**config.mk**
```make
export PLATFORM = asap7
export DESIGN_NAME = cic_decimator_flat
export DESIGN_NICKNAME = d
export VERILOG_FILES = /design/src/rtl/cic_decimator_if.sv /design/src/rtl/cic_decimator.sv /design/src/flat_wrapper.sv
export SDC_FILE = /design/constraint.sdc
export NUM_CORES = 1
export LEC_CHECK = 0
export BUFFER_PORTS_ARGS = -buffer_cell BUFx4_ASAP7_75t_R
export CAP_MARGIN = 40
export CORE_MARGIN = 0.5
export CORE_UTILIZATION = 50
export CORNER = TC
export DETAILED_ROUTE_END_ITERATION = 7
export HOLD_SLACK_MARGIN = 8.0
export PLACE_DENSITY = 0.68
export REMOVE_ABC_BUFFERS = 1
export SLEW_MARGIN = 10
export SYNTH_ARGS = -nofsm -noshare
export SYNTH_HDL_FRONTEND = slang
export SYNTH_SLANG_ARGS = --single-unit
```
**constraint.sdc**
```tcl
# times in ps, capacitances in fF
create_clock -name clk -period 1940 [get_ports clk]
set_input_delay 97 -clock clk [delete_from_list [all_inputs] [get_ports clk]]
set_output_delay 97 -clock clk [all_outputs]
set_load 0.5 [all_outputs]
```
**src/rtl/cic_decimator_if.sv**
```systemverilog
// Sample-stream bundle between the notch stage, the CIC decimator and its consumer.
interface cic_decimator_if #(
  parameter int unsigned DATA_WIDTH = 16
);
  logic                  valid_in;
  logic [DATA_WIDTH-1:0] x_in;
  logic [2:0]            dec_sel;
  logic [DATA_WIDTH-1:0] x_out;
  logic                  valid_out;
  logic                  cfg_err;

  // Source side: drives samples and configuration, observes results.
  modport master (
    output valid_in, x_in, dec_sel,
    input  x_out, valid_out, cfg_err
  );

  // Decimator side.
  modport slave (
    input  valid_in, x_in, dec_sel,
    output x_out, valid_out, cfg_err
  );
endinterface

```
**src/rtl/cic_decimator.sv**
```systemverilog
// Runtime-configurable CIC decimator (R = 2^dec_sel, N integrator/comb stages,
// M = 1) with gain renormalisation, round half-up and output saturation.
module cic_decimator #(
  parameter int unsigned DATA_WIDTH = 16,
  parameter int unsigned N_STAGES   = 5,
  parameter int unsigned LOG2_MAXR  = 4,
  parameter int unsigned ACC_WIDTH  = DATA_WIDTH + N_STAGES * LOG2_MAXR
) (
  input  logic            clk,
  input  logic            rst_n,
  cic_decimator_if.slave  bus
);

  localparam int unsigned SEL_W  = 3;
  localparam int unsigned PH_W   = LOG2_MAXR;
  localparam int unsigned WARM_W = $clog2(N_STAGES + 1);
  localparam int unsigned EXT_W  = ACC_WIDTH + 1;

  localparam logic [SEL_W-1:0]       MAX_SEL  = SEL_W'(LOG2_MAXR);
  localparam logic [WARM_W-1:0]      WARM_END = WARM_W'(N_STAGES - 1);
  localparam logic signed [EXT_W-1:0] RND_ONE = EXT_W'(1);
  localparam logic signed [EXT_W-1:0] SAT_MAX = EXT_W'((2 ** (DATA_WIDTH - 1)) - 1);
  localparam logic signed [EXT_W-1:0] SAT_MIN = -SAT_MAX - RND_ONE;

  typedef enum logic [1:0] {
    IDLE     = 2'd0,
    WARM     = 2'd1,
    RUN      = 2'd2,
    RECONFIG = 2'd3
  } state_e;

  state_e                       state_q, state_d;
  logic [SEL_W-1:0]             r_cur_q, r_cur_d;
  logic [SEL_W-1:0]             r_new_q, r_new_d;
  logic                         cfg_err_q, cfg_err_d;
  logic [PH_W-1:0]              phase_q, phase_d;
  logic [WARM_W-1:0]            warm_q, warm_d;
  logic signed [ACC_WIDTH-1:0]  integ_q [N_STAGES];
  logic signed [ACC_WIDTH-1:0]  integ_d [N_STAGES];
  logic signed [ACC_WIDTH-1:0]  cdly_q  [N_STAGES];
  logic signed [ACC_WIDTH-1:0]  cdly_d  [N_STAGES];
  logic signed [ACC_WIDTH-1:0]  comb_q, comb_d;
  logic                         dec_q, dec_d;
  logic                         dsup_q, dsup_d;
  logic                         out_q, out_d;
  logic                         osup_q, osup_d;
  logic [DATA_WIDTH-1:0]        x_out_q, x_out_d;
  logic                         valid_out_q, valid_out_d;

  logic                         legal;
  logic                         accept;
  logic [SEL_W-1:0]             r_eff;
  logic [PH_W-1:0]              last_ph;
  logic signed [ACC_WIDTH-1:0]  carry;
  logic signed [ACC_WIDTH-1:0]  c;
  logic signed [ACC_WIDTH-1:0]  diff;
  logic signed [EXT_W-1:0]      rnd;
  logic signed [EXT_W-1:0]      shd;
  int unsigned                  sh;

  // Next-state, integrate / decimate / comb / scale datapath.
  always_comb begin
    state_d     = state_q;
    r_cur_d     = r_cur_q;
    r_new_d     = r_new_q;
    cfg_err_d   = cfg_err_q;
    phase_d     = phase_q;
    warm_d      = warm_q;
    integ_d     = integ_q;
    cdly_d      = cdly_q;
    comb_d      = comb_q;
    dec_d       = 1'b0;
    dsup_d      = 1'b0;
    out_d       = 1'b0;
    osup_d      = 1'b0;
    x_out_d     = x_out_q;
    valid_out_d = 1'b0;
    accept      = 1'b0;
    r_eff       = r_cur_q;
    last_ph     = '0;
    carry       = '0;
    c           = '0;
    diff        = '0;
    rnd         = '0;
    shd         = '0;
    sh          = 0;

    legal = (bus.dec_sel <= MAX_SEL);
    if (!legal) cfg_err_d = 1'b1;

    // Control: configuration tracking and sample acceptance.
    case (state_q)
      IDLE: begin
        if (legal) begin
          r_cur_d = bus.dec_sel;
          r_eff   = bus.dec_sel;
        end
        if (bus.valid_in) begin
          accept  = 1'b1;
          state_d = WARM;
        end
      end
      WARM, RUN: begin
        if (legal && (bus.dec_sel != r_cur_q)) begin
          state_d = RECONFIG;
          r_new_d = bus.dec_sel;
        end else begin
          accept = bus.valid_in;
        end
      end
      RECONFIG: begin
        r_cur_d = r_new_q;
        state_d = IDLE;
      end
      default: state_d = IDLE;
    endcase

    // Integrator cascade and phase counter; the decimating sample is tagged
    // as suppressed while the comb transient is still flushing.
    if (accept) begin
      carry = ACC_WIDTH'($signed(bus.x_in));
      for (int k = 0; k < int'(N_STAGES); k++) begin
        integ_d[k] = integ_q[k] + carry;
        carry      = integ_d[k];
      end
      last_ph = PH_W'((32'd1 << r_eff) - 32'd1);
      if (phase_q == last_ph) begin
        phase_d = '0;
        dec_d   = 1'b1;
        if (state_q != RUN) begin
          dsup_d = 1'b1;
          warm_d = warm_q + WARM_W'(1);
          if (warm_q == WARM_END) state_d = RUN;
        end
      end else begin
        phase_d = phase_q + PH_W'(1);
      end
    end

    // Comb cascade, evaluated the cycle after a decimating sample.
    if (dec_q) begin
      c = integ_q[N_STAGES-1];
      for (int k = 0; k < int'(N_STAGES); k++) begin
        diff      = c - cdly_q[k];
        cdly_d[k] = c;
        c         = diff;
      end
      comb_d = c;
      out_d  = 1'b1;
      osup_d = dsup_q;
    end

    // Gain renormalisation by 2^(N*dec_sel), round half-up, saturate.
    if (out_q) begin
      sh  = N_STAGES * 32'(r_cur_q);
      rnd = EXT_W'(comb_q);
      if (sh != 0) rnd = rnd + (RND_ONE <<< (sh - 1));
      shd = rnd >>> sh;
      if (shd > SAT_MAX)      shd = SAT_MAX;
      else if (shd < SAT_MIN) shd = SAT_MIN;
      if (!osup_q) begin
        x_out_d     = DATA_WIDTH'(shd);
        valid_out_d = 1'b1;
      end
    end

    // Reconfiguration flushes all filter state and anything in flight.
    if (state_q == RECONFIG) begin
      for (int k = 0; k < int'(N_STAGES); k++) begin
        integ_d[k] = '0;
        cdly_d[k]  = '0;
      end
      comb_d      = '0;
      phase_d     = '0;
      warm_d      = '0;
      dec_d       = 1'b0;
      out_d       = 1'b0;
      valid_out_d = 1'b0;
    end
  end

  // FSM state register.
  always_ff @(posedge clk or negedge rst_n) begin
    if (!rst_n) state_q <= IDLE;
    else        state_q <= state_d;
  end

  // Datapath and configuration registers.
  always_ff @(posedge clk or negedge rst_n) begin
    if (!rst_n) begin
      r_cur_q     <= '0;
      r_new_q     <= '0;
      cfg_err_q   <= 1'b0;
      phase_q     <= '0;
      warm_q      <= '0;
      for (int k = 0; k < int'(N_STAGES); k++) begin
        integ_q[k] <= '0;
        cdly_q[k]  <= '0;
      end
      comb_q      <= '0;
      dec_q       <= 1'b0;
      dsup_q      <= 1'b0;
      out_q       <= 1'b0;
      osup_q      <= 1'b0;
      x_out_q     <= '0;
      valid_out_q <= 1'b0;
    end else begin
      r_cur_q     <= r_cur_d;
      r_new_q     <= r_new_d;
      cfg_err_q   <= cfg_err_d;
      phase_q     <= phase_d;
      warm_q      <= warm_d;
      integ_q     <= integ_d;
      cdly_q      <= cdly_d;
      comb_q      <= comb_d;
      dec_q       <= dec_d;
      dsup_q      <= dsup_d;
      out_q       <= out_d;
      osup_q      <= osup_d;
      x_out_q     <= x_out_d;
      valid_out_q <= valid_out_d;
    end
  end

  assign bus.x_out     = x_out_q;
  assign bus.valid_out = valid_out_q;
  assign bus.cfg_err   = cfg_err_q;

endmodule

```
**src/flat_wrapper.sv**
```systemverilog
// flat-port wrapper written by rule: the top's interface ports become plain ports
module cic_decimator_flat 
#(
  parameter int unsigned DATA_WIDTH = 16,
  parameter int unsigned N_STAGES   = 5,
  parameter int unsigned LOG2_MAXR  = 4,
  parameter int unsigned ACC_WIDTH  = DATA_WIDTH + N_STAGES * LOG2_MAXR
)
  (clk, rst_n, bus_valid_in, bus_x_in, bus_dec_sel, bus_x_out, bus_valid_out, bus_cfg_err);
  cic_decimator_if #(.DATA_WIDTH(DATA_WIDTH)) bus_i ();
  input  logic clk;
  input  logic rst_n;
  input wire logic [$bits(bus_i.valid_in)-1:0] bus_valid_in;
  input wire logic [$bits(bus_i.x_in)-1:0] bus_x_in;
  input wire logic [$bits(bus_i.dec_sel)-1:0] bus_dec_sel;
  output wire logic [$bits(bus_i.x_out)-1:0] bus_x_out;
  output wire logic [$bits(bus_i.valid_out)-1:0] bus_valid_out;
  output wire logic [$bits(bus_i.cfg_err)-1:0] bus_cfg_err;
  assign bus_i.valid_in = bus_valid_in;
  assign bus_i.x_in = bus_x_in;
  assign bus_i.dec_sel = bus_dec_sel;
  assign bus_x_out = bus_i.x_out;
  assign bus_valid_out = bus_i.valid_out;
  assign bus_cfg_err = bus_i.cfg_err;
  cic_decimator #(.DATA_WIDTH(DATA_WIDTH), .N_STAGES(N_STAGES), .LOG2_MAXR(LOG2_MAXR), .ACC_WIDTH(ACC_WIDTH)) u_core (.clk(clk), .rst_n(rst_n), .bus(bus_i));
endmodule
```
**asap7_excerpts/config.mk**
```make
# Excerpt of asap7/config.mk
# A value set with ?= is a default, which the design's own settings replace.
export DONT_USE_CELLS          = *x1p*_ASAP7* *xp*_ASAP7*
export DONT_USE_CELLS          += SDF* ICG*
export PLACE_DENSITY ?= 0.60
export MIN_ROUTING_LAYER       ?= M2
export MIN_CLK_ROUTING_LAYER   ?= M4
export MAX_ROUTING_LAYER       ?= M7
```
**asap7_excerpts/tech.lef**
```lef
# Excerpt of asap7/lef/asap7_tech_1x_201209.lef
LAYER M1
  TYPE ROUTING ;
  DIRECTION VERTICAL ;
  PITCH 0.036 ;
  WIDTH 0.018 ;
END M1
LAYER M2
  TYPE ROUTING ;
  DIRECTION HORIZONTAL ;
  WIDTH 0.018 ;
  PITCH 0.045 0.036 ;
END M2
LAYER M3
  TYPE ROUTING ;
  DIRECTION VERTICAL ;
  PITCH 0.036 ;
  WIDTH 0.018 ;
END M3
LAYER M4
  TYPE ROUTING ;
  DIRECTION HORIZONTAL ;
  PITCH 0.048 ;
  WIDTH 0.024 ;
END M4
LAYER M5
  TYPE ROUTING ;
  DIRECTION VERTICAL ;
  PITCH 0.048 ;
  WIDTH 0.024 ;
END M5
LAYER M6
  TYPE ROUTING ;
  DIRECTION HORIZONTAL ;
  PITCH 0.064 ;
  WIDTH 0.032 ;
END M6
LAYER M7
  TYPE ROUTING ;
  DIRECTION VERTICAL ;
  PITCH 0.064 ;
  WIDTH 0.032 ;
  TYPE ROUTING ;
  DIRECTION VERTICAL ;
END M7
# Excerpt of asap7/lef/asap7sc7p5t_28_R_1x_220121a.lef
SITE asap7sc7p5t
  CLASS CORE ;
  SIZE 0.054 BY 0.270 ;
END asap7sc7p5t
```
**asap7_excerpts/setRC.tcl**
```tcl
# Excerpt of asap7/setRC.tcl
# Resistance in kohm and capacitance in fF, per um of wire. Final timing uses extracted values instead.
set_layer_rc -layer M2 -resistance 4.62311E-02 -capacitance 1.84542E-01
set_layer_rc -layer M3 -resistance 3.63251E-02 -capacitance 1.53955E-01
set_layer_rc -layer M4 -resistance 2.03083E-02 -capacitance 1.89434E-01
set_layer_rc -layer M5 -resistance 1.93005E-02 -capacitance 1.71593E-01
set_layer_rc -layer M6 -resistance 1.18619E-02 -capacitance 1.76146E-01
set_layer_rc -layer M7 -resistance 1.25311E-02 -capacitance 1.47030E-01
set_wire_rc -signal -resistance 3.23151E-02 -capacitance 1.73323E-01
set_wire_rc -clock -resistance 5.13971E-02 -capacitance 1.44549E-01
```
**asap7_excerpts/cells.lib**
```liberty
/* Excerpt of the cell library that the flow read, with its values unchanged. It holds, for a
   selection of cell families, the type with the most instances after synthesis of run 1. It also
   covers part of the worst setup path after layout of run 1. Some of that path's arcs have their
   delay table, with only the index points near the path's slews and loads. Where several tables fit
   an arc's edges, the slowest sets its delay; tables that set no delay on this path are left out.
   The other tables are samples, cut to their first index points. All files have the units and
   conditions of the first. Everything else is left out. */
/* asap7/lib/NLDM/asap7sc7p5t_AO_RVT_TT_nldm_211120.lib.gz */
library (asap7sc7p5t_AO_RVT_TT_nldm_211120) {
  delay_model : table_lookup;
  capacitive_load_unit (1,ff);
  leakage_power_unit : "1pW";
  time_unit : "1ps";
  voltage_unit : "1V";
  input_threshold_pct_fall : 50;
  input_threshold_pct_rise : 50;
  nom_temperature : 25;
  nom_voltage : 0.7;
  output_threshold_pct_fall : 50;
  output_threshold_pct_rise : 50;
  slew_lower_threshold_pct_fall : 10;
  slew_lower_threshold_pct_rise : 10;
  slew_upper_threshold_pct_fall : 90;
  slew_upper_threshold_pct_rise : 90;
  operating_conditions (PVT_0P7V_25C) {
    process : 1;
    temperature : 25;
    voltage : 0.7;
  }
  lu_table_template (delay_template_7x7_x1) {
    variable_1 : input_net_transition;
    variable_2 : total_output_net_capacitance;
  }
  cell (AO21x1_ASAP7_75t_R) {
    area : 0.08748;
    leakage_power () {
      value : 121.333;
    }
    pin (Y) {
      direction : output;
      function : "(A1 * A2) + (B)";
    }
    pin (A1) {
      direction : input;
      capacitance : 0.556025;
      rise_capacitance : 0.556025;
      fall_capacitance : 0.547479;
    }
    pin (A2) {
      direction : input;
      capacitance : 0.57002;
      rise_capacitance : 0.57002;
      fall_capacitance : 0.56961;
    }
    pin (B) {
      direction : input;
      capacitance : 0.570737;
      rise_capacitance : 0.56451;
      fall_capacitance : 0.570737;
    }
  }
  cell (AOI211x1_ASAP7_75t_R) {
    area : 0.17496;
    pin (Y) {
      direction : output;
      function : "(!A1 * !B * !C) + (!A2 * !B * !C)";
      timing () {
        related_pin : "B";
        timing_sense : negative_unate;
        timing_type : combinational;
        when : "(!A1 * A2 * !C)";
        cell_rise (delay_template_7x7_x1) {
          index_1 ("5, 10, 20, 40");
          index_2 ("0.72, 1.44");
          values ( \
            "12.9564, 17.1978", \
            "14.2052, 18.4741", \
            "16.6929, 21.0094", \
            "20.1938, 25.3675" \
          );
        }
      }
    }
    pin (A1) {
      direction : input;
      capacitance : 0.821352;
      rise_capacitance : 0.813361;
      fall_capacitance : 0.821352;
    }
    pin (A2) {
      direction : input;
      capacitance : 0.905058;
      rise_capacitance : 0.889274;
      fall_capacitance : 0.905058;
    }
    pin (B) {
      direction : input;
      capacitance : 0.880672;
      rise_capacitance : 0.866963;
      fall_capacitance : 0.880672;
    }
    pin (C) {
      direction : input;
      capacitance : 0.96419;
      rise_capacitance : 0.96419;
      fall_capacitance : 0.96351;
    }
  }
}
/* asap7/lib/NLDM/asap7sc7p5t_INVBUF_RVT_TT_nldm_220122.lib.gz */
library (asap7sc7p5t_INVBUF_RVT_TT_nldm_211120) {
  lu_table_template (delay_template_7x7_x1) {
    variable_1 : input_net_transition;
    variable_2 : total_output_net_capacitance;
  }
  cell (INVx1_ASAP7_75t_R) {
    area : 0.04374;
    pin (Y) {
      direction : output;
      function : "!A";
      timing () {
        related_pin : "A";
        timing_sense : negative_unate;
        timing_type : combinational;
        cell_fall (delay_template_7x7_x1) {
          index_1 ("40, 80, 160");
          index_2 ("1.44, 2.88, 5.76");
          values ( \
            "17.8226, 24.5832, 35.049", \
            "23.7179, 33.1966, 47.1425", \
            "31.2389, 44.3655, 63.7283" \
          );
        }
      }
    }
    pin (A) {
      direction : input;
      capacitance : 0.619928;
      rise_capacitance : 0.619928;
      fall_capacitance : 0.619647;
    }
  }
}
/* asap7/lib/NLDM/asap7sc7p5t_OA_RVT_TT_nldm_211120.lib.gz */
library (asap7sc7p5t_OA_RVT_TT_nldm_211120) {
  lu_table_template (delay_template_7x7_x1) {
    variable_1 : input_net_transition;
    variable_2 : total_output_net_capacitance;
  }
  cell (OA211x2_ASAP7_75t_R) {
    area : 0.11664;
    pin (Y) {
      direction : output;
      function : "(A1 * B * C) + (A2 * B * C)";
      timing () {
        related_pin : "B";
        timing_sense : positive_unate;
        timing_type : combinational;
        when : "(A1 * A2 * C)";
        cell_fall (delay_template_7x7_x1) {
          index_1 ("5, 10, 20, 40");
          index_2 ("1.44, 2.88, 5.76");
          values ( \
            "35.09, 39.0991, 45.5272", \
            "36.8354, 40.8781, 47.2683", \
            "40.1358, 44.159, 50.5925", \
            "47.7278, 51.6978, 58.1822" \
          );
        }
      }
    }
    pin (A1) {
      direction : input;
      capacitance : 0.488092;
      rise_capacitance : 0.483123;
      fall_capacitance : 0.488092;
    }
    pin (A2) {
      direction : input;
      capacitance : 0.516908;
      rise_capacitance : 0.516651;
      fall_capacitance : 0.516908;
    }
    pin (B) {
      direction : input;
      capacitance : 0.393812;
      rise_capacitance : 0.393812;
      fall_capacitance : 0.387549;
    }
    pin (C) {
      direction : input;
      capacitance : 0.404454;
      rise_capacitance : 0.404454;
      fall_capacitance : 0.395856;
    }
  }
}
/* asap7/lib/NLDM/asap7sc7p5t_SEQ_RVT_TT_nldm_220123.lib */
library (asap7sc7p5t_SEQ_RVT_TT_nldm_220123) {
  power_lut_template (passive_power_template_7x1) {
    variable_1 : input_transition_time;
  }
  cell (DFFASRHQNx1_ASAP7_75t_R) {
    area : 0.37908;
    leakage_power () {
      value : 288.555;
    }
    pin (QN) {
      direction : output;
      function : "IQN";
    }
    pin (CLK) {
      direction : input;
      capacitance : 0.462899;
      rise_capacitance : 0.462899;
      fall_capacitance : 0.461096;
      internal_power () {
        when : "(!D * !RESETN * !SETN * !QN)";
        rise_power (passive_power_template_7x1) {
          index_1 ("5, 10, 20");
          values ( \
            "0.267014, 0.264108, 0.259228" \
          );
        }
      }
    }
    pin (D) {
      direction : input;
      capacitance : 0.561679;
      rise_capacitance : 0.561679;
      fall_capacitance : 0.558755;
    }
    pin (RESETN) {
      direction : input;
      capacitance : 0.73979;
      rise_capacitance : 0.73979;
      fall_capacitance : 0.737324;
    }
    pin (SETN) {
      direction : input;
      capacitance : 1.07945;
      rise_capacitance : 1.07724;
      fall_capacitance : 1.07945;
    }
    ff (IQN,IQNN) {
      clear : "!SETN";
      clocked_on : "CLK";
      next_state : "!D";
      preset : "!RESETN";
    }
  }
}
/* asap7/lib/NLDM/asap7sc7p5t_SIMPLE_RVT_TT_nldm_211120.lib.gz */
library (asap7sc7p5t_SIMPLE_RVT_TT_nldm_211120) {
  lu_table_template (delay_template_7x7_x1) {
    variable_1 : input_net_transition;
    variable_2 : total_output_net_capacitance;
  }
  cell (AND2x2_ASAP7_75t_R) {
    area : 0.08748;
    leakage_power () {
      value : 149.786;
    }
    pin (Y) {
      direction : output;
      function : "(A * B)";
    }
    pin (A) {
      direction : input;
      capacitance : 0.483326;
      rise_capacitance : 0.483326;
      fall_capacitance : 0.470103;
    }
    pin (B) {
      direction : input;
      capacitance : 0.526322;
      rise_capacitance : 0.526025;
      fall_capacitance : 0.526322;
    }
  }
  cell (FAx1_ASAP7_75t_R) {
    area : 0.20412;
    pin (CON) {
      direction : output;
      function : "(!A * !B) + (!A * !CI) + (!B * !CI)";
    }
    pin (SN) {
      direction : output;
      function : "(A * B * !CI) + (A * !B * CI) + (!A * B * CI) + (!A * !B * !CI)";
      timing () {
        related_pin : "CON";
        timing_sense : negative_unate;
        timing_type : combinational_rise;
        when : "(!A * !B * CI)";
        cell_rise (delay_template_7x7_x1) {
          index_1 ("20, 40, 80");
          index_2 ("1.44, 2.88");
          values ( \
            "20.8847, 29.4125", \
            "27.3014, 36.4748", \
            "36.5068, 48.7636" \
          );
        }
      }
    }
    pin (A) {
      direction : input;
      capacitance : 1.82696;
      rise_capacitance : 1.82329;
      fall_capacitance : 1.82696;
    }
    pin (B) {
      direction : input;
      capacitance : 1.99671;
      rise_capacitance : 1.99586;
      fall_capacitance : 1.99671;
    }
    pin (CI) {
      direction : input;
      capacitance : 1.49446;
      rise_capacitance : 1.4923;
      fall_capacitance : 1.49446;
    }
  }
  cell (NAND2x1_ASAP7_75t_R) {
    area : 0.08748;
    leakage_power () {
      value : 91.2355;
    }
    pin (Y) {
      direction : output;
      function : "(!A) + (!B)";
    }
    pin (A) {
      direction : input;
      capacitance : 0.990183;
      rise_capacitance : 0.990183;
      fall_capacitance : 0.953971;
    }
    pin (B) {
      direction : input;
      capacitance : 0.990331;
      rise_capacitance : 0.988843;
      fall_capacitance : 0.990331;
    }
  }
  cell (XNOR2x2_ASAP7_75t_R) {
    area : 0.16038;
    leakage_power () {
      value : 236.537;
    }
    pin (Y) {
      direction : output;
      function : "(A * B) + (!A * !B)";
    }
    pin (A) {
      direction : input;
      capacitance : 0.972655;
      rise_capacitance : 0.968393;
      fall_capacitance : 0.972655;
    }
    pin (B) {
      direction : input;
      capacitance : 0.940348;
      rise_capacitance : 0.940348;
      fall_capacitance : 0.83577;
    }
  }
}
```
---- Use of the excerpt's cells after synthesis of run 1 ----
instances and area
  library cell      number  area of all instances (um2)
  AO21x1            444     38.841
  XNOR2x2           441     70.728
  DFFASRHQNx1       433     164.142
  NAND2x1           369     32.280
  AND2x2            365     31.930
  INVx1             353     15.440
  OA211x2           234     27.294
  AOI211x1          41      7.173
  FAx1              34      6.940
  other types (43)  2,644   303.293
  all cells         5,358   698.061

---- Worst setup path after layout of run 1, arc by arc ----
Loads are pin plus wire capacitance. Wire resistance can move a delay away from a plain table lookup.
start of the path
  kind .................................... reg-to-reg
  launch clock arrival .................... 107.2 ps
arcs
  library cell       arc        edge in and out  wire delay to the input (ps)  input transition (ps)  load capacitance (fF)  cell delay (ps)  arrival at the output (ps)
  DFFASRHQNx1        CLK -> QN  rise -> fall     0.0                           16.8                   3.36                   73.4             180.6
  INVx1              A -> Y     fall -> rise     0.2                           42.0                   1.20                   19.3             200.1
  AND2x2             A -> Y     rise -> rise     0.1                           21.7                   1.62                   23.9             224.1
  FAx1               CI -> CON  rise -> fall     0.1                           13.8                   3.40                   32.6             256.9
  FAx1               CON -> SN  fall -> rise     0.0                           61.3                   2.04                   36.5             293.4
  INVx1              A -> Y     rise -> fall     0.4                           71.1                   2.13                   26.5             320.4
  FAx1               B -> CON   fall -> rise     0.2                           31.2                   2.76                   45.0             365.6
  FAx1               CI -> SN   rise -> fall     0.1                           67.3                   3.37                   105.0            470.6
  FAx1               B -> CON   fall -> rise     0.6                           102.1                  0.70                   44.3             515.5
  INVx1              A -> Y     rise -> fall     0.0                           53.6                   1.56                   20.4             535.9
  FAx1               CI -> CON  fall -> rise     0.1                           23.1                   2.75                   40.4             576.4
  INVx1              A -> Y     rise -> fall     0.1                           66.5                   1.60                   22.6             599.1
  [... 15 more ...]  n/a        n/a              n/a                           n/a                    n/a                    n/a              n/a
  OAI21x1            A2 -> Y    fall -> rise     0.1                           11.6                   2.77                   20.1             1,248.7
  AOI221x1           A2 -> Y    rise -> fall     0.2                           33.0                   2.20                   30.8             1,279.7
  OR5x1              D -> Y     fall -> fall     0.4                           42.2                   1.04                   53.7             1,333.8
  NAND2x1            A -> Y     fall -> rise     0.1                           18.5                   1.91                   20.0             1,353.9
  AOI221x1           A1 -> Y    rise -> fall     0.3                           24.7                   1.97                   29.3             1,383.5
  AO21x1             A1 -> Y    fall -> fall     0.2                           39.0                   1.59                   33.3             1,417.0
  OA211x2            B -> Y     fall -> fall     0.1                           16.3                   1.46                   39.0             1,456.1
  AOI211x1           B -> Y     fall -> rise     0.1                           15.4                   0.56                   14.6             1,470.8
  OR2x2              A -> Y     rise -> rise     0.0                           18.6                   1.71                   24.0             1,494.8
  AO32x1             A3 -> Y    rise -> rise     0.2                           12.3                   1.05                   26.1             1,521.1
  XNOR2x2            A -> Y     rise -> fall     0.1                           16.4                   0.55                   35.2             1,556.4
  OA211x2            A2 -> Y    fall -> fall     0.0                           8.9                    0.68                   30.5             1,586.9
end of the path
  arrival time ............................ 1,586.9 ps
  required time ........................... 2,034.5 ps
  slack ................................... 447.6 ps

==> results.md, run 1 <==
- Antenna-violating nets left: 0
- Max-cap viol count: 0
- DR pass1 iterations: 6
- Worst-path clk slew: 17 ps
- 1st-iter DRT viols: 1,195
- Multi-input gate area: 500 µm²
- Vias in the first global route: 44,400
- Crit path launch type: flop
- Mapped cell area: 698 µm²
- Total number of H-tree levels: 1
- Starting density of the core: 50.2%
- Post-synthesis async set-or-reset flop share: 100%
- Most common cell after layout, fill and taps aside: AO21x1
- Total CTS buffers: 30
- CP peak stage delay: 116 ps
- GR Util All Layers: 10.7%
- Worst Hold Class: input pin to flop
- # setup viols final: 0
- Crit-path max FO: 4
- Syn_area_per_cell: 0.130 µm²
- CP dominant cell by count: FAx1
- Worst-case clock buffer depth: 3
- CTS sink count: 433
- GPL Wtd Cong: 0.566
- Hold depth: 2
- YS warnings: 1
- Count of cell types in the netlist: 52
- Capturing element type of the critical path: flop
- Final HPWL DP: 9.68 mm
- Failing checks: max-slew violations
- Fillers: 7,332
- Drt total wl: 13.6 mm
- FF-to-FF setup slack: 448 ps
- Status: finished, violations left
- Fin. Hold Viols: 0
- Register bit total from synthesis: 433
- First-pass GRT wire length: 21.8 mm
- Ys flop type: DFFASRHQNx1
- Overflow after GRT: 0
- Share of the yosys chip area belonging to registers: 23.5%
- Core area: 0.00139 mm²
- Skew final: 13.6 ps
- Crit path DAT: 1587 ps
- Hold path start: bus_dec_sel[1]
- Cell area after layout: 731 µm²
- Leading cell types in the layout, fill and taps excluded: AO21x1 (443), XNOR2x2 (441), DFFASRHQNx1 (433), TIEHIx1 (433), NAND2x1 (369)
- FF+latch area: 164 µm²
- Die area: 0.00147 mm²
- Post-route insts no fill: 6,019
- Die width: 38.4 µm
- Hold path endpoint: u_core.r_new_q[1]
- FMAX: 670 MHz
- Root buf cell: BUFx8
- I/O Pins: 40
- Period minus WS final: 1492 ps
- Type of the worst setup path: flop to flop
- DP Area: 717 µm²
- # DRC: 0
- Slew @ Worst Pin: 334 ps
- R2r endpoint: u_core.comb_q[35]
- Max_slew headroom: -4.36%
- CTS tree: done
- Cells after DPL: 5,955
- Number of port buffers: 39
- Crit-path slowest cell: FAx1
- Area Overhead vs Synth: 4.75%
- DR WL/cell: 2.26 µm
- Largest net degree at the start of global routing: 110
- Nets@finish: 5,706
- Final period util: 76.9%
- Worst R2R Path Depth: 36
- Synthesized instance count: 5,358
- RSZ-0062 raised after global routing: false
- Via count: 49,800
- Antenna cell count: 0
- Clock Latency Late Sink: 108 ps
- Resized cells post-CTS: 0
- Share of layout cells above drive strength 1: 37.1%
- Vias per cell: 8.27
- Crit Reg-Reg Startpoint: u_core.cdly_q[144]
- # rows: 138
- Worst Path Required: 2035 ps
- Die Span Y: 38.4 µm
- Pins over their slew limit: 15
-- worst max-delay path, delay by kind of cell (launching register included) --
family	cells	cell delay [ps]
fa+ha+maj	14	752
compound gates	9	256
simple gates	7	241
buf+inv	5	116
flops	1	73
xor+xnor	1	35
-- logic make-up (layout without fill, tap and decap cells) --
logic type                 count (synthesis)  in the layout  share of synthesized area, %
and+or+nand+nor                         1812           1812                          24.1
AOI/OAI and AO/OA                       1649           1649                          28.5
xor gates and xnor gates                 613            613                          14.1
buffers and inverters                    604            487                          4.89
DFF                                      433            433                          23.5
adders and majority gates                246            246                          4.98
other                                      1            433                       0.00627
-- synthesized netlist by cell type, types with 3 or more instances --
master / instances / area share (%)
AO21x1: 444 / 5.6
AO33x2: 7 / 0.15
MAJx2: 212 / 4.0
INVx1: 353 / 2.2
AO22x1: 53 / 1.0
NOR2x1: 193 / 2.4
FAx1: 34 / 0.99
OA222x2: 4 / 0.10
OA211x2: 234 / 3.9
AND5x1: 28 / 0.47
AO211x2: 35 / 1.2
AND4x1: 89 / 1.3
OR3x1: 222 / 2.8
XNOR2x1: 3 / 0.075
AOI221x1: 18 / 0.53
OA33x2: 4 / 0.084
OA22x2: 17 / 0.36
AND3x1: 209 / 2.6
AO31x2: 38 / 1.3
OAI21x1: 184 / 3.1
NAND2x1: 369 / 4.6
AOI211x1: 41 / 1.0
BUFx2: 239 / 2.5
AND4x2: 3 / 0.050
NAND3x1: 42 / 0.96
XOR2x2: 169 / 3.9
AO221x1: 74 / 1.5
OAI22x1: 34 / 0.71
OA221x2: 8 / 0.27
OR5x1: 27 / 0.45
OR4x1: 76 / 1.1
OR2x2: 156 / 2.0
AND2x2: 365 / 4.6
DFFASRHQNx1: 433 / 24
BUFx3: 6 / 0.075
AO32x1: 51 / 0.85
AOI21x1: 89 / 1.5
XNOR2x2: 441 / 10
AO222x2: 5 / 0.13
OA21x2: 235 / 3.4
OA31x2: 27 / 0.85
AOI22x1: 44 / 0.92
NOR3x1: 30 / 0.69
BUFx6f: 3 / 0.063
-- layer usage --
metal	wire [µm]	vias to the layer above	GRT usage, %
M1	-	19300	-
M2	5470	28500	26.9
M3	7080	1875	23.2
M4	880	77	0.959
M5	146	0	0.917
M6	0	0	0
M7	0	-	0
-- metrics by stage --
stage,hold slack [ps],TNS (ps),worst slack [ps],util [%]
2_1_floorplan,49.4,-9997,-308,-
3_3_place_gp,49.6,0,449,51.5
3_5_place_dp,51.4,0,438,51.5
4_1_cts,8.82,0,441,52.5
5_1_grt,15.0,0,381,52.6
6_report,25.9,0,448,52.6
-- worst max-delay path by stage --
stage | start | to | slack [ps] | cells after the start
final | u_core.cdly_q[144] | u_core.comb_q[35] | 448 | 36
after global routing | u_core.cdly_q[144] | u_core.comb_q[35] | 381 | 36
after CTS | u_core.cdly_q[144] | u_core.comb_q[35] | 441 | 36
after detailed placement | bus_x_in[0] | u_core.integ_q[35] | 438 | 42
after global placement | bus_x_in[0] | u_core.integ_q[35] | 449 | 42
after floorplan | u_core.dec_q | u_core.cdly_q[128] | -308 | 4
-- what timing repair did --
action                                 4_1_cts  5_1_grt
hold buffers                                 2        2
endpoints found under the hold margin       62        9
setup buffers                                0        0
-- final cells by class --
cell class,instances,area share [%]
multi-input cells,4320,68.3
flip-flops and latches,433,22.4
tie cells,433,2.59
inverters,354,2.13
clock buffers,37,1.46
repair buffers,78,1.39
well taps,346,1.38
clock inverters,18,0.265
-- state kept, by name, indices dropped and copies added (netlist names) --
signal and count:
u_core.dec_q 1, u_core.state_q 2, u_core.cdly_q 180, u_core.phase_q 4, u_core.out_q 1, u_core.bus.valid_out 1, u_core.comb_q 36, u_core.osup_q 1
u_core.warm_q 3, u_core.integ_q 180, u_core.r_cur_q 3, u_core.r_new_q 3, u_core.bus.cfg_err 1, u_core.bus.x_out 16, u_core.dsup_q 1
Power of run 1 is left out: the tool's default activity adds up to more than one toggle a clock period on the data nets, which glitch-free logic cannot reach.
==> inputs of run 2 (changes only) <==
--- a/config.mk
+++ b/config.mk
@@ -5,6 +5,7 @@
 export SDC_FILE = /design/constraint.sdc
 export NUM_CORES = 1
 export LEC_CHECK = 0
+export ABC_AREA = 1
 export BUFFER_PORTS_ARGS = -buffer_cell BUFx4_ASAP7_75t_R
 export CAP_MARGIN = 40
 export CORE_MARGIN = 0.5
==> constraint.sdc (replaced) <==
# times in ps, capacitances in fF
create_clock -name clk -period 1480 [get_ports clk]
set_input_delay 74 -clock clk [delete_from_list [all_inputs] [get_ports clk]]
set_output_delay 74 -clock clk [all_outputs]
set_load 0.5 [all_outputs]
==> run 2 against run 1 <==
  * The run now ends clean
  * Synthesized cell count is 24% higher
  * Global-route usage is 0.20 points higher
  * Flip-flop and latch count stayed put
  * Area after synthesis is 10% higher
  * Routed wire length is 6.9% higher
  * Die area is 10% higher
==> results.md, run 2 <==
- M4 WL: 843 µm (-4.2%)
- Crit path launch type: flop
- Pins over their slew limit: 0 (-15)
- # DRC: 0 (unchanged)
- DR top layer: M5
- Biggest regs: u_core.cdly_q x180, u_core.integ_q x180, u_core.comb_q x36
- Crit-path slowest cell: FAx1
- Post-synthesis compound-gate area fraction: 34.2% (+5.7 points)
- Clock Latency Late Sink: 109 ps (about the same)
- GPL Wtd Cong: 0.567 (+0.12%)
- Total negative slack: 0 ps (unchanged)
- Type of the worst setup path: flop to flop
- Share of layout cells above drive strength 1: 13.7% (-23 points)
- Hold-fix buffers, CTS: 7 (+5)
- Adder-Cell Fraction of Synth Area: 1.41% (-3.6 points)
- Fillers: 8,372 (+14%)
- Synth top cells by count: INVx1 (1,092), NAND2x1 (861), NOR2x1 (838)
- Dominant cell by count in the synthesized netlist: INVx1
- Core area: 0.00153 mm² (+10%)
- Ys flop type: DFFASRHQNx1
- First-pass GRT wire length: 24.2 mm (+11%)
- Period minus WS final: 1360 ps (-133 ps)
- I/O Pins: 40 (unchanged)
- Crit Reg-Reg Startpoint: u_core.integ_q[0]
- Total CTS buffers: 29 (-3.3%)
- Vias per cell: 7.34 (-11%)
- Antenna cell count: 0 (unchanged)
- Largest net degree at the start of global routing: 164 (+49%)
- Worst R2R Path Depth: 43 (+19%)
- Yosys top cell by area: DFFASRHQNx1
- Worst-case clock buffer depth: 3 (unchanged)
- R2r endpoint: u_core.comb_q[35]
- Mapped cell area: 770 µm² (+10%)
- FMAX: 735 MHz (+9.7%)
- Register bit total from synthesis: 433 (unchanged)
- Starting density of the core: 50.2% (about the same)
- RSZ-0062 raised after global routing: false
- Die Span Y: 40.2 µm (+4.9%)
- Share of the yosys chip area belonging to registers: 21.3% (-2.2 points)
- Area Overhead vs Synth: 5.17%
- Largest family of logic cells by synthesized area: compound AO/OA/AOI/OAI gates
- Simple-Gate Fraction of Synth Area: 28.8% (+4.7 points)
- Syn_area_per_cell: 0.116 µm² (-11%)
- # rows: 145 (+5.1%)
- Nets@finish: 7,114 (+25%)
- Crit-path max FO: 5 (+1)
- CTS sink count: 433 (unchanged)
- Capturing element type of the critical path: flop
- Leading cell types in the layout, fill and taps excluded: INVx1 (1,086), NAND2x1 (861), NOR2x1 (838), AOI21x1 (731), OAI21x1 (712)
- Max_slew headroom: 22.7% (+27 points)
- Skew final: 14.7 ps (+1.16 ps)
- Root buf cell: BUFx8
- Synthesized instance count: 6,660 (+24%)
- Final period util: 91.9% (+15 points)
- YS warnings: 1 (unchanged)
- Wl on M2: 5.54 mm (+1.2%)
- FF-to-FF setup slack: 120 ps (-327 ps)
- GR Util All Layers: 11.0% (+0.20 points)
- Overflow after GRT: 0 (unchanged)
- Number of port buffers: 39 (unchanged)
- Max-cap viol count: 0 (unchanged)
- Most common cell after layout, fill and taps aside: INVx1
- Vias in the first global route: 51,500 (+16%)
- Worst Path Required: 1560 ps (-475 ps)
- Die area: 0.00162 mm² (+10%)
- Synth top area cells: DFFASRHQNx1 (21%), AOI21x1 (11%), OAI21x1 (11%), NAND2x1 (9.8%), NOR2x1 (9.5%)
- Post-synthesis async set-or-reset flop share: 100% (unchanged)
- # setup viols final: 0 (unchanged)
- XOR/XNOR Fraction of Synth Area: 6.43% (-7.7 points)
- Setup bufs post-CTS: 0 (unchanged)
- Status: finished clean
- Antenna-violating nets left: 0 (unchanged)
- Count of cell types in the netlist: 38 (-27%)
- Worst-path clk slew: 17 ps (about the same)
- CTS tree: done
- Drt total wl: 14.5 mm (+6.9%)
- Wire length on M3: 7.95 mm (+12%)
- DR WL/cell: 1.95 µm (-14%)
- Synth top area share: 21.3% (-2.2 points)
- Fin. Hold Viols: 0 (unchanged)
- Via count: 54,700 (+9.8%)
- CP peak stage delay: 91 ps (-25 ps)
- Total number of H-tree levels: 1 (unchanged)
- Final HPWL DP: 11.7 mm (+21%)
- Worst Hold Class: input pin to asynchronous set/reset pin
- Crit path DAT: 1440 ps (-147 ps)
- 1st-iter DRT viols: 808 (-32%)
- CP dominant cell by count: OAI21x1
- Die width: 40.2 µm (+4.9%)
- DR pass1 iterations: 6 (unchanged)
- Slew @ Worst Pin: 247 ps (-86.5 ps)
==> run 2: cell count changes in the layout (fill, tap and decap cells not counted), moves of 151 or more <==
cell	delta
AND3x1	-177
AO21x1	-151
AOI21x1	+642
INVx1	+734
MAJx2	-182
NAND2x1	+492
NOR2x1	+645
OA211x2	-225
OAI21x1	+528
OR3x1	-203
XNOR2x2	-371
==> run 2: kinds of logic after synthesis <==
logic type | after synthesis
compound gates | 2282
other cells | 1
simple gates | 2301
flops | 433
xor+xnor | 309
fa+ha+maj | 64
buf+inv | 1270
==> run 2: metrics by stage <==
stage               instance area, µm²  hold slack, ps  utilization, %  setup WS (ps)  std cells
floorplan                          779            49.4               -           51.2       6953
global placement                   796            52.8            51.9            143       7380
detailed placement                 797            52.3            51.9            126       7383
CTS                                810            12.1            52.8            116       7443
global route                       810            14.4            52.8           42.0       7443
finish                             810            19.7            52.8            120       7443
==> run 2: per-layer routing <==
metal,vias to the layer above,GRT usage [%]
M1,22200,-
M2,30700,25.6
M4,101,1.04
M5,0,1.00
M7,-,0
M6,0,0
M3,1693,24.9
==> run 2: final cells by class <==
class,instances,area [µm²],area share (%)
tap,363,10.6,1.31
inverter,1131,50.2,6.20
sequential,433,164,20.3
multi-input combinational,4956,546,67.4
clock buffer,36,10.1,1.24
timing repair buffer,74,8.34,1.03
clock inverter,17,2.04,0.252
tie,433,18.9,2.34
==> run 2: how the worst max path moves through the flow <==
stage / slack, ps / end / start / cells after the start
5_1_grt: 42 / u_core.comb_q[35] / u_core.integ_q[0] / 43
4_1_cts: 116 / u_core.comb_q[35] / u_core.integ_q[0] / 43
2_1_floorplan: 51 / u_core.bus.x_out[11] / u_core.r_cur_q[0] / 43
3_5_place_dp: 126 / u_core.comb_q[35] / u_core.integ_q[0] / 43
3_3_place_gp: 143 / u_core.comb_q[35] / u_core.integ_q[0] / 43
6_report: 120 / u_core.comb_q[35] / u_core.integ_q[0] / 43
==> run 2: worst max-delay path: cells and delay by family (launching register included) <==
kind	cells	cell delay, ps
fa+ha+maj	7	398
flops	1	77
compound gates	15	353
simple gates	12	270
buf+inv	9	224
Power of run 2 is left out for the same reason.
==> inputs of run 3 (changes only) <==
==> constraint.sdc (replaced) <==
# times in ps, capacitances in fF
create_clock -name clk -period 1475 [get_ports clk]
set_input_delay 73.75 -clock clk [delete_from_list [all_inputs] [get_ports clk]]
set_output_delay 73.75 -clock clk [all_outputs]
set_load 0.5 [all_outputs]
==> run 3 against run 2 <==
  * Via count grew 0.17%
  * Critical path depth unchanged
  * Die area unchanged
  * Clock skew shrank 1.4 ps
  * Cell count is essentially flat
  * Cell area barely moved
  * Global-route usage about the same
  * Clock-buffer cell count did not move
  * Non-clock buffer count unchanged
  * Critical path type unchanged
==> results.md, run 3 (same netlist as run 2, synthesis figures left out) <==
- CP peak stage delay: 92 ps (about the same)
- Final HPWL DP: 11.7 mm (-0.14%)
- Pins over their slew limit: 0 (unchanged)
- Capturing element type of the critical path: flop
- Setup bufs post-CTS: 0 (unchanged)
- Core area: 0.00153 mm² (unchanged)
- Clock Latency Late Sink: 108 ps (about the same)
- Vias per cell: 7.36 (+0.18%)
- CP top delay family: adder cells
- FF+latch area: 164 µm² (unchanged)
- CP dominant cell by count: OAI21x1
- GR Util All Layers: 11.0% (+0.022 points)
- Starting density of the core: 50.2% (unchanged)
- Multi-input gate area: 546 µm² (unchanged)
- Worst-case clock buffer depth: 3 (unchanged)
- # rows: 145 (unchanged)
- Die Span Y: 40.2 µm (unchanged)
- Status: finished clean
- Die width: 40.2 µm (unchanged)
- Area Overhead vs Synth: 5.17% (about the same)
- Max_slew headroom: 16.5% (-6.2 points)
- Biggest regs: u_core.cdly_q x180, u_core.integ_q x180, u_core.comb_q x36
- Critical path endpoint: u_core.comb_q[35]
- Worst R2R Path Depth: 43 (unchanged)
- First-pass GRT wire length: 24.3 mm (about the same)
- Leading cell types in the layout, fill and taps excluded: INVx1 (1,086), NAND2x1 (861), NOR2x1 (838), AOI21x1 (731), OAI21x1 (712)
- Crit path launch type: flop
- GPL Wtd Cong: 0.567 (+0.12%)
- Share of layout cells above drive strength 1: 13.7% (about the same)
- # DRC: 0 (unchanged)
- Skew final: 13.4 ps (-1.37 ps)
- # setup viols final: 0 (unchanged)
- CTS sink count: 433 (unchanged)
- DR pass1 iterations: 4 (-2)
- DP Area: 797 µm² (about the same)
- Crit path DAT: 1447 ps (+7 ps)
- Crit-path max FO: 5 (unchanged)
- Vias in the first global route: 51,400 (-0.17%)
- Cell area after layout: 810 µm² (about the same)
- Antenna-violating nets left: 0 (unchanged)
- I/O Pins: 40 (unchanged)
- Drt total wl: 14.6 mm (+0.47%)
- CTS tree: done
- Largest net degree at the start of global routing: 164 (unchanged)
- Worst Path Required: 1557 ps (-3 ps)
- Worst Hold Class: input pin to asynchronous set/reset pin
- Total negative slack: 0 ps (unchanged)
- Number of port buffers: 39 (unchanged)
- Via count: 54,800 (+0.17%)
- CP Launch Point: u_core.integ_q[0]
- Crit-path slowest cell: FAx1
- Worst path depth: 43 (unchanged)
- Die area: 0.00162 mm² (unchanged)
- FF-to-FF setup slack: 110 ps (-10 ps)
- R2r endpoint: u_core.comb_q[35]
- Root buf cell: BUFx8
- Slew @ Worst Pin: 267 ps (+19.8 ps)
- Overflow after GRT: 0 (unchanged)
- FMAX: 733 MHz (-0.37%)
- RSZ-0062 raised after global routing: false
- Nets@finish: 7,113 (-0.014%)
- Worst-path clk slew: 19 ps (+2 ps)
- Worst Path Buf+Inv: 9 (unchanged)
- 1st-iter DRT viols: 856 (+5.9%)
- Total CTS buffers: 28 (-3.4%)
- Most common cell after layout, fill and taps aside: INVx1
- Fillers: 8,369 (-0.036%)
- Type of the worst setup path: flop to flop
- Max-cap viol count: 0 (unchanged)
- Total number of H-tree levels: 1 (unchanged)
- Final period util: 92.5% (+0.65 points)
- Period minus WS final: 1365 ps (+5.07 ps)
- Fin. Hold Viols: 0 (unchanged)
- Crit Reg-Reg Startpoint: u_core.integ_q[0]
- Antenna cell count: 0 (unchanged)
- DR WL/cell: 1.96 µm (+0.48%)
==> run 3: cell types whose count changed in the layout (fill, tap and decap cells not counted), sizes merged <==
cell / before / now
CKINVDC: 2 / 4
INV: 1146 / 1143
==> run 3: area by class of cell <==
cell class                 instances  share of cell area [%]
clock buffer                      36                    1.23
sequential                       433                    20.3
multi-input combinational       4956                    67.4
timing repair buffer              74                   0.983
clock inverter                    16                   0.311
inverter                        1131                    6.20
tap                              363                    1.31
tie                              433                    2.34
==> run 3: metal layers <==
metal	vias up	GRT usage (%)	wire length [µm]
M7	-	0	0
M6	0	0	0
M5	0	0.941	165
M4	82	0.920	810
M3	1617	25.2	8060
M2	30900	25.5	5550
M1	22200	-	-
==> run 3: per-stage QoR <==
step,instances,hold WS [ps],worst slack (ps),util (%)
finish,7442,26.0,110,52.8
global route,7442,16.0,34.8,52.8
CTS,7442,11.3,107,52.8
detailed placement,7381,53.6,113,51.9
global placement,7379,52.9,138,51.9
floorplan,6953,49.4,46.2,-
==> run 3: worst min-delay path by stage <==
stage | slack (ps) | endpoint | startpoint | depth (start not counted)
after global placement | 53 | u_core.osup_q | u_core.dsup_q | 1
after CTS | 11 | u_core.r_new_q[1] | bus_dec_sel[1] | 4
after detailed placement | 54 | u_core.osup_q | u_core.dsup_q | 1
after global routing | 16 | u_core.r_new_q[1] | bus_dec_sel[1] | 4
after floorplan | 49 | u_core.osup_q | u_core.dsup_q | 1
final | 26 | u_core.integ_q[118] | rst_n | 4
==> run 3: worst reg2reg max path, delay by kind of cell (launching register included) <==
family	cells	stage delay, ps
adder cells (fa/ha/maj)	7	400
AO/OA/AOI/OAI	15	359
AND/OR/NAND/NOR	12	275
buffers and inverters	9	228
flip-flops	1	78
==> run 3: repair_timing <==
action	CTS	global route
hold buffers	9	0
endpoints found under the setup margin	0	0
endpoints found under the hold margin	122	0
Power of run 3 is left out for the same reason.
